**config.mk**
```make
export PLATFORM = ihp-sg13g2
export DESIGN_NAME = branch_predictor
export DESIGN_NICKNAME = d
export VERILOG_FILES = /design/src/rtl/branch_predictor.sv
export SDC_FILE = /design/constraint.sdc
export NUM_CORES = 2
export LEC_CHECK = 0
export BUFFER_PORTS_ARGS = -buffer_cell sg13g2_buf_2
export CORE_AREA = 20 20 425 428
export CTS_CLUSTER_DIAMETER = 150
export CTS_CLUSTER_SIZE = 5
export DETAILED_ROUTE_END_ITERATION = 10
export DIE_AREA = 0 0 445 448
export GPL_TIMING_DRIVEN = 0
export PLACE_DENSITY = 0.88
export SLEW_MARGIN = 20
export SYNTH_ARGS = -nofsm -noshare
export SYNTH_HDL_FRONTEND = slang
export SYNTH_SLANG_ARGS = --single-unit
export TNS_END_PERCENT = 30
```
**constraint.sdc**
```tcl
create_clock -name clk -period 9.1 [get_ports clk]
set_input_delay 1.82 -clock clk [delete_from_list [all_inputs] [get_ports clk]]
set_output_delay 1.82 -clock clk [all_outputs]
set_load 0.02 [all_outputs]
```
**src/rtl/branch_predictor.sv**
```systemverilog
// Direct-mapped branch-target buffer with per-entry saturating direction counters.
// Lookup is combinational in F; the prediction is registered into D and trained from D.
module branch_predictor #(
  parameter int unsigned ADDR_W  = 32,
  parameter int unsigned ENTRIES = 16,
  parameter int unsigned CNT_W   = 2
) (
  input  logic              clk,
  input  logic              reset,
  input  logic [ADDR_W-1:0] PCF,
  output logic              HitF,
  output logic              TakenF,
  output logic [ADDR_W-1:0] PCPredF,
  input  logic              StallD,
  input  logic              FlushD,
  input  logic [ADDR_W-1:0] PCD,
  input  logic              UpdateD,
  input  logic              IsJumpD,
  input  logic              ActualTakenD,
  input  logic [ADDR_W-1:0] TargetD,
  output logic              HitD,
  output logic              PredTakenD,
  output logic              MispredictD,
  output logic [ADDR_W-1:0] RecoverPCD,
  output logic [31:0]       MispredictCount
);

  localparam int unsigned IDX_W = $clog2(ENTRIES);
  localparam int unsigned TAG_W = ADDR_W - 2 - IDX_W;

  localparam logic [CNT_W-1:0] CntMax  = '1;
  // Only the MSB set: weakly taken for any counter width, including 1.
  localparam logic [CNT_W-1:0] CntWeak = CntMax ^ (CntMax >> 1);

  logic              validTab  [ENTRIES];
  logic [TAG_W-1:0]  tagTab    [ENTRIES];
  logic [ADDR_W-1:0] targetTab [ENTRIES];
  logic [CNT_W-1:0]  cntTab    [ENTRIES];
  logic              jmpTab    [ENTRIES];

  logic [ADDR_W-1:0] predPCD;

  logic [IDX_W-1:0] idxF;
  logic [IDX_W-1:0] idxD;
  logic [TAG_W-1:0] tagF;
  logic [TAG_W-1:0] tagD;

  assign idxF = PCF[IDX_W+1:2];
  assign tagF = PCF[ADDR_W-1:IDX_W+2];
  assign idxD = PCD[IDX_W+1:2];
  assign tagD = PCD[ADDR_W-1:IDX_W+2];

  logic unusedPcBits;
  assign unusedPcBits = ^{PCF[1:0], PCD[1:0]};

  // Fetch-side lookup
  assign HitF    = validTab[idxF] && (tagTab[idxF] == tagF);
  assign TakenF  = HitF && (jmpTab[idxF] || cntTab[idxF][CNT_W-1]);
  assign PCPredF = TakenF ? targetTab[idxF] : PCF + ADDR_W'(4);

  // Decode-side resolution
  logic trainEn;
  logic hitTrain;

  assign trainEn     = UpdateD && !StallD;
  assign hitTrain    = validTab[idxD] && (tagTab[idxD] == tagD);
  assign MispredictD = trainEn && ((PredTakenD != ActualTakenD) ||
                                   (ActualTakenD && (predPCD != TargetD)));
  assign RecoverPCD  = ActualTakenD ? TargetD : PCD + ADDR_W'(4);

  logic              wrEn;
  logic [CNT_W-1:0]  newCnt;
  logic [ADDR_W-1:0] newTarget;
  logic              newJmp;

  always_comb begin
    wrEn      = 1'b0;
    newCnt    = cntTab[idxD];
    newTarget = targetTab[idxD];
    newJmp    = jmpTab[idxD];
    if (trainEn) begin
      if (hitTrain) begin
        wrEn = 1'b1;
        if (IsJumpD) begin
          newCnt    = CntMax;
          newJmp    = 1'b1;
          newTarget = TargetD;
        end else if (ActualTakenD) begin
          newCnt    = (cntTab[idxD] == CntMax) ? CntMax : cntTab[idxD] + CNT_W'(1);
          newJmp    = 1'b0;
          newTarget = TargetD;
        end else begin
          newCnt = (cntTab[idxD] == '0) ? '0 : cntTab[idxD] - CNT_W'(1);
        end
      end else if (ActualTakenD) begin
        // Direct-mapped allocation overwrites whatever aliased into this slot.
        wrEn      = 1'b1;
        newCnt    = IsJumpD ? CntMax : CntWeak;
        newJmp    = IsJumpD;
        newTarget = TargetD;
      end
    end
  end

  always_ff @(posedge clk) begin
    if (!reset) begin
      for (int i = 0; i < int'(ENTRIES); i++) begin
        validTab[i] <= 1'b0;
        cntTab[i]   <= '0;
        jmpTab[i]   <= 1'b0;
      end
      HitD            <= 1'b0;
      PredTakenD      <= 1'b0;
      predPCD         <= '0;
      MispredictCount <= '0;
    end else begin
      if (wrEn) begin
        validTab[idxD]  <= 1'b1;
        tagTab[idxD]    <= tagD;
        targetTab[idxD] <= newTarget;
        cntTab[idxD]    <= newCnt;
        jmpTab[idxD]    <= newJmp;
      end

      if (FlushD) begin
        HitD       <= 1'b0;
        PredTakenD <= 1'b0;
        predPCD    <= '0;
      end else if (!StallD) begin
        HitD       <= HitF;
        PredTakenD <= TakenF;
        predPCD    <= PCPredF;
      end

      if (MispredictD && (MispredictCount != '1)) begin
        MispredictCount <= MispredictCount + 32'd1;
      end
    end
  end

endmodule
```
==> flow_metrics.tcl <==
set metrics [dict create \
    status "finished, violations left" \
    violations "fanout limit" \
    synth.distinct_cells 35 \
    yosys.area_share.simple_pct 7.71 \
    multiInputGateArea_um2 51100 \
    fmax_mhz 116 \
    period_share_pct 94.8 \
    grt_pass1_vias 51373 \
    startpoint_type "input pin" \
    tightest_slew_ns 0.732 \
    fin_skew_ns 0.0207 \
    nFillCells 4967 \
    fin_crit_ns 8.62 \
    cts_htree_levels 5 \
    port_buffers 118 \
    cp.required_ns 7.28 \
    num_vias 56442 \
    synthesis.area_um2 109000 \
    fin_tns_setup_ns 0 \
    cap_violations 0 \
    grt_max_degree 17 \
    p_per_area_nw_per_um2 107 \
    muxShareOfSynthArea_pct 30.2 \
    die_height_um 448 \
    slew_headroom_pct 70.8 \
    hold_path_class "reg -> reg" \
    taps 0 \
    cts_hold_buf 0 \
    synth-xor-area-share_pct 2.38 \
    rsz0062_at_grt "no" \
    fin_util_pct 81.5 \
    clk_pin_slew_ns 0.02 \
    drv_slew 0 \
    r2r_slack_ns 4.80 \
    ys_warn_count 1 \
    place_area_um2 121000 \
    dieWidth_um 445 \
    path_class "in -> out" \
    synth.ff_latch_count 1058 \
    initial_core_util_pct 66.7 \
    synth_area_leaders "dfrbpq_1 48%, mux4_1 18%, mux2_1 12%, o21ai_1 3.6%, nand2_1 3.3%" \
    fp-row-count 107 \
    regArea_um2 51800 \
    crit_path_frequent_cell "buf_1" \
    drive_gt1_share_pct 10.1 \
    irDropWorstVdd_uv 3940 \
    clk_path_buf_depth 4 \
    post-cts-setup-buffers 0 \
    power_leakage_nw 3090 \
    crit_arrival_ns 6.80 \
    clkLatencyLatePin_ns 0.44 \
    slowest_stage "buf_1" \
    syn2layout_area_growth_pct 22.3 \
    avgViaCountPerCell 8.28 \
    design.core.area_um2 164000 \
    wl_per_cell_um 57.6 \
    synth_top_area_share_pct 47.5 \
    hp-start "cntTab[2][0]$_SDFFCE_PN0P_" \
    cts.sinks 1058 \
    drv_fanout 1 \
    fin_nets 6907 \
    whs_path_depth 2 \
    layout_common_cells "1058 x dfrbpq_1, 1058 x tiehi, 754 x buf_1" \
    worstHoldEndpoint "cntTab[2][0]$_SDFFCE_PN0P_" \
    cts_resized 0 \
    finalHoldViolations 0 \
    r2r_start "tagTab[7][11]$_DFFE_PP_" \
    syn_inst 4933 \
    avgSynthCellArea_um2 22.1 \
    track_usage_pct 24.6 \
    r2r-end "tagTab[4][9]$_DFFE_PP_" \
    clockRootBuffer "buf_16" \
    gp_congestion 0.692 \
    drt_pass1_iterations 6 \
    cts_tree "built" \
    max_stage_delay_ns 0.57 \
    fp.dieArea_um2 199000 \
    grt_pass1_wl_um 524000 \
    final_antenna_net_count 0 \
    drc 0 \
    yosysTopAreaCell "dfrbpq_1" \
    synthFlopType "dfrbpq_1" \
    synth_compound_area_share_pct 6.54 \
    synth_comb_area_leader "multiplexers" \
    numCtsBuffers 261 \
    grt_antenna_before_repair 2 \
    crit_fanout 8 \
    critPathCaptureType "output pin" \
    gr-total-overflow 0 \
    r2r_cells 15 \
    fin_area_um2 133000 \
    hold_slack_ns 0.296 \
    seq_area_frac_synth_pct 47.5 \
    finalSetupViolations 0 \
    dp_hpwl_um 284000 \
    path_cells "buf_2, buf_4, buf_1, buf_2, buf_1, buf_4, buf_1, buf_1, buf_2, buf_1, buf_2, buf_1, mux4_1, mux4_1, mux2_1, buf_2" \
    first_iter_violations 8284 \
    wirelength_um 393000 \
    ioPinCount 204 \
]
worst max-delay path: cells and delay by family:
kind | cells | cell delay, ns
muxes | 3 | 0.76
buffers and inverters | 13 | 4.19
cell families (layout without fill, tap and decap cells):
kind of cell | after synthesis | after routing
muxes | 1237 | 1237
DFF | 1058 | 1058
and+or+nand+nor | 1029 | 1029
AOI/OAI and AO/OA | 730 | 730
buffers and inverters | 699 | 1524
xor gates and xnor gates | 179 | 179
other | 1 | 1061
registers in the layout, indices dropped and copies added (netlist names):
signal / count
PredTakenD: 1
MispredictCount: 32
validTab: 16
cntTab: 32
predPCD: 32
HitD: 1
tagTab: 416
jmpTab: 16
targetTab: 512
metal layers:
metal	up-vias	global-route usage (%)	wire, um
Metal5	-	2.01	13300
Metal1	22065	-	-
Metal4	945	11.4	81400
Metal3	7070	35.2	153000
Metal2	26362	52.0	145000
synth_stat cells (all sizes together), types with 36 or more instances:
cell	instances
nand3	55
nand4	44
o21ai	434
nand2	495
nor2	194
inv	86
a221oi	52
xor2	75
and2	61
a21oi	173
mux2	711
mux4	526
nand2b	45
a21o	54
xnor2	104
buf	613
nor3	36
dfrbpq	1058
where the power goes:
part,switching [mW],internal [mW]
Clock,1.84,4.35
Combinational,0.690,0.576
Sequential,0.155,6.64
Total,2.69,11.6
metrics by stage:
step / instances / setup WS [ns] / power (mW)
after floorplan: 5990 / 3.43 / 7.57
after global placement: 6108 / 2.37 / 7.88
after detailed placement: 6541 / 0.795 / 7.98
after CTS: 6815 / 0.739 / 14.1
after global routing: 6817 / 0.603 / 14.4
final: 6818 / 0.477 / 14.3
cell type report:
| cell class | count | area share (%) |
|---|---|---|
| tie cells | 1058 | 5.76 |
| multi-input cells | 3175 | 38.3 |
| inverters | 86 | 0.354 |
| clock inverters | 1 | 0.00544 |
| plain buffers | 613 | 4.28 |
| repair buffers | 551 | 3.16 |
| clock buffers | 273 | 9.28 |
| diodes | 3 | 0.0122 |
| flip-flops and latches | 1058 | 38.9 |
worst max path at each step:
stage	from	end	slack [ns]	cells after the start
6_report	PCF[2]	PCPredF[5]	0.48	16
3_3_place_gp	PCF[2]	PCPredF[28]	2.37	10
2_1_floorplan	PCD[2]	RecoverPCD[31]	3.43	15
4_1_cts	PCF[2]	PCPredF[5]	0.74	16
5_1_grt	PCF[2]	PCPredF[3]	0.60	16
3_5_place_dp	PCF[2]	PCPredF[28]	0.80	15
No activity file was read; power rests on OpenSTA's default activity.
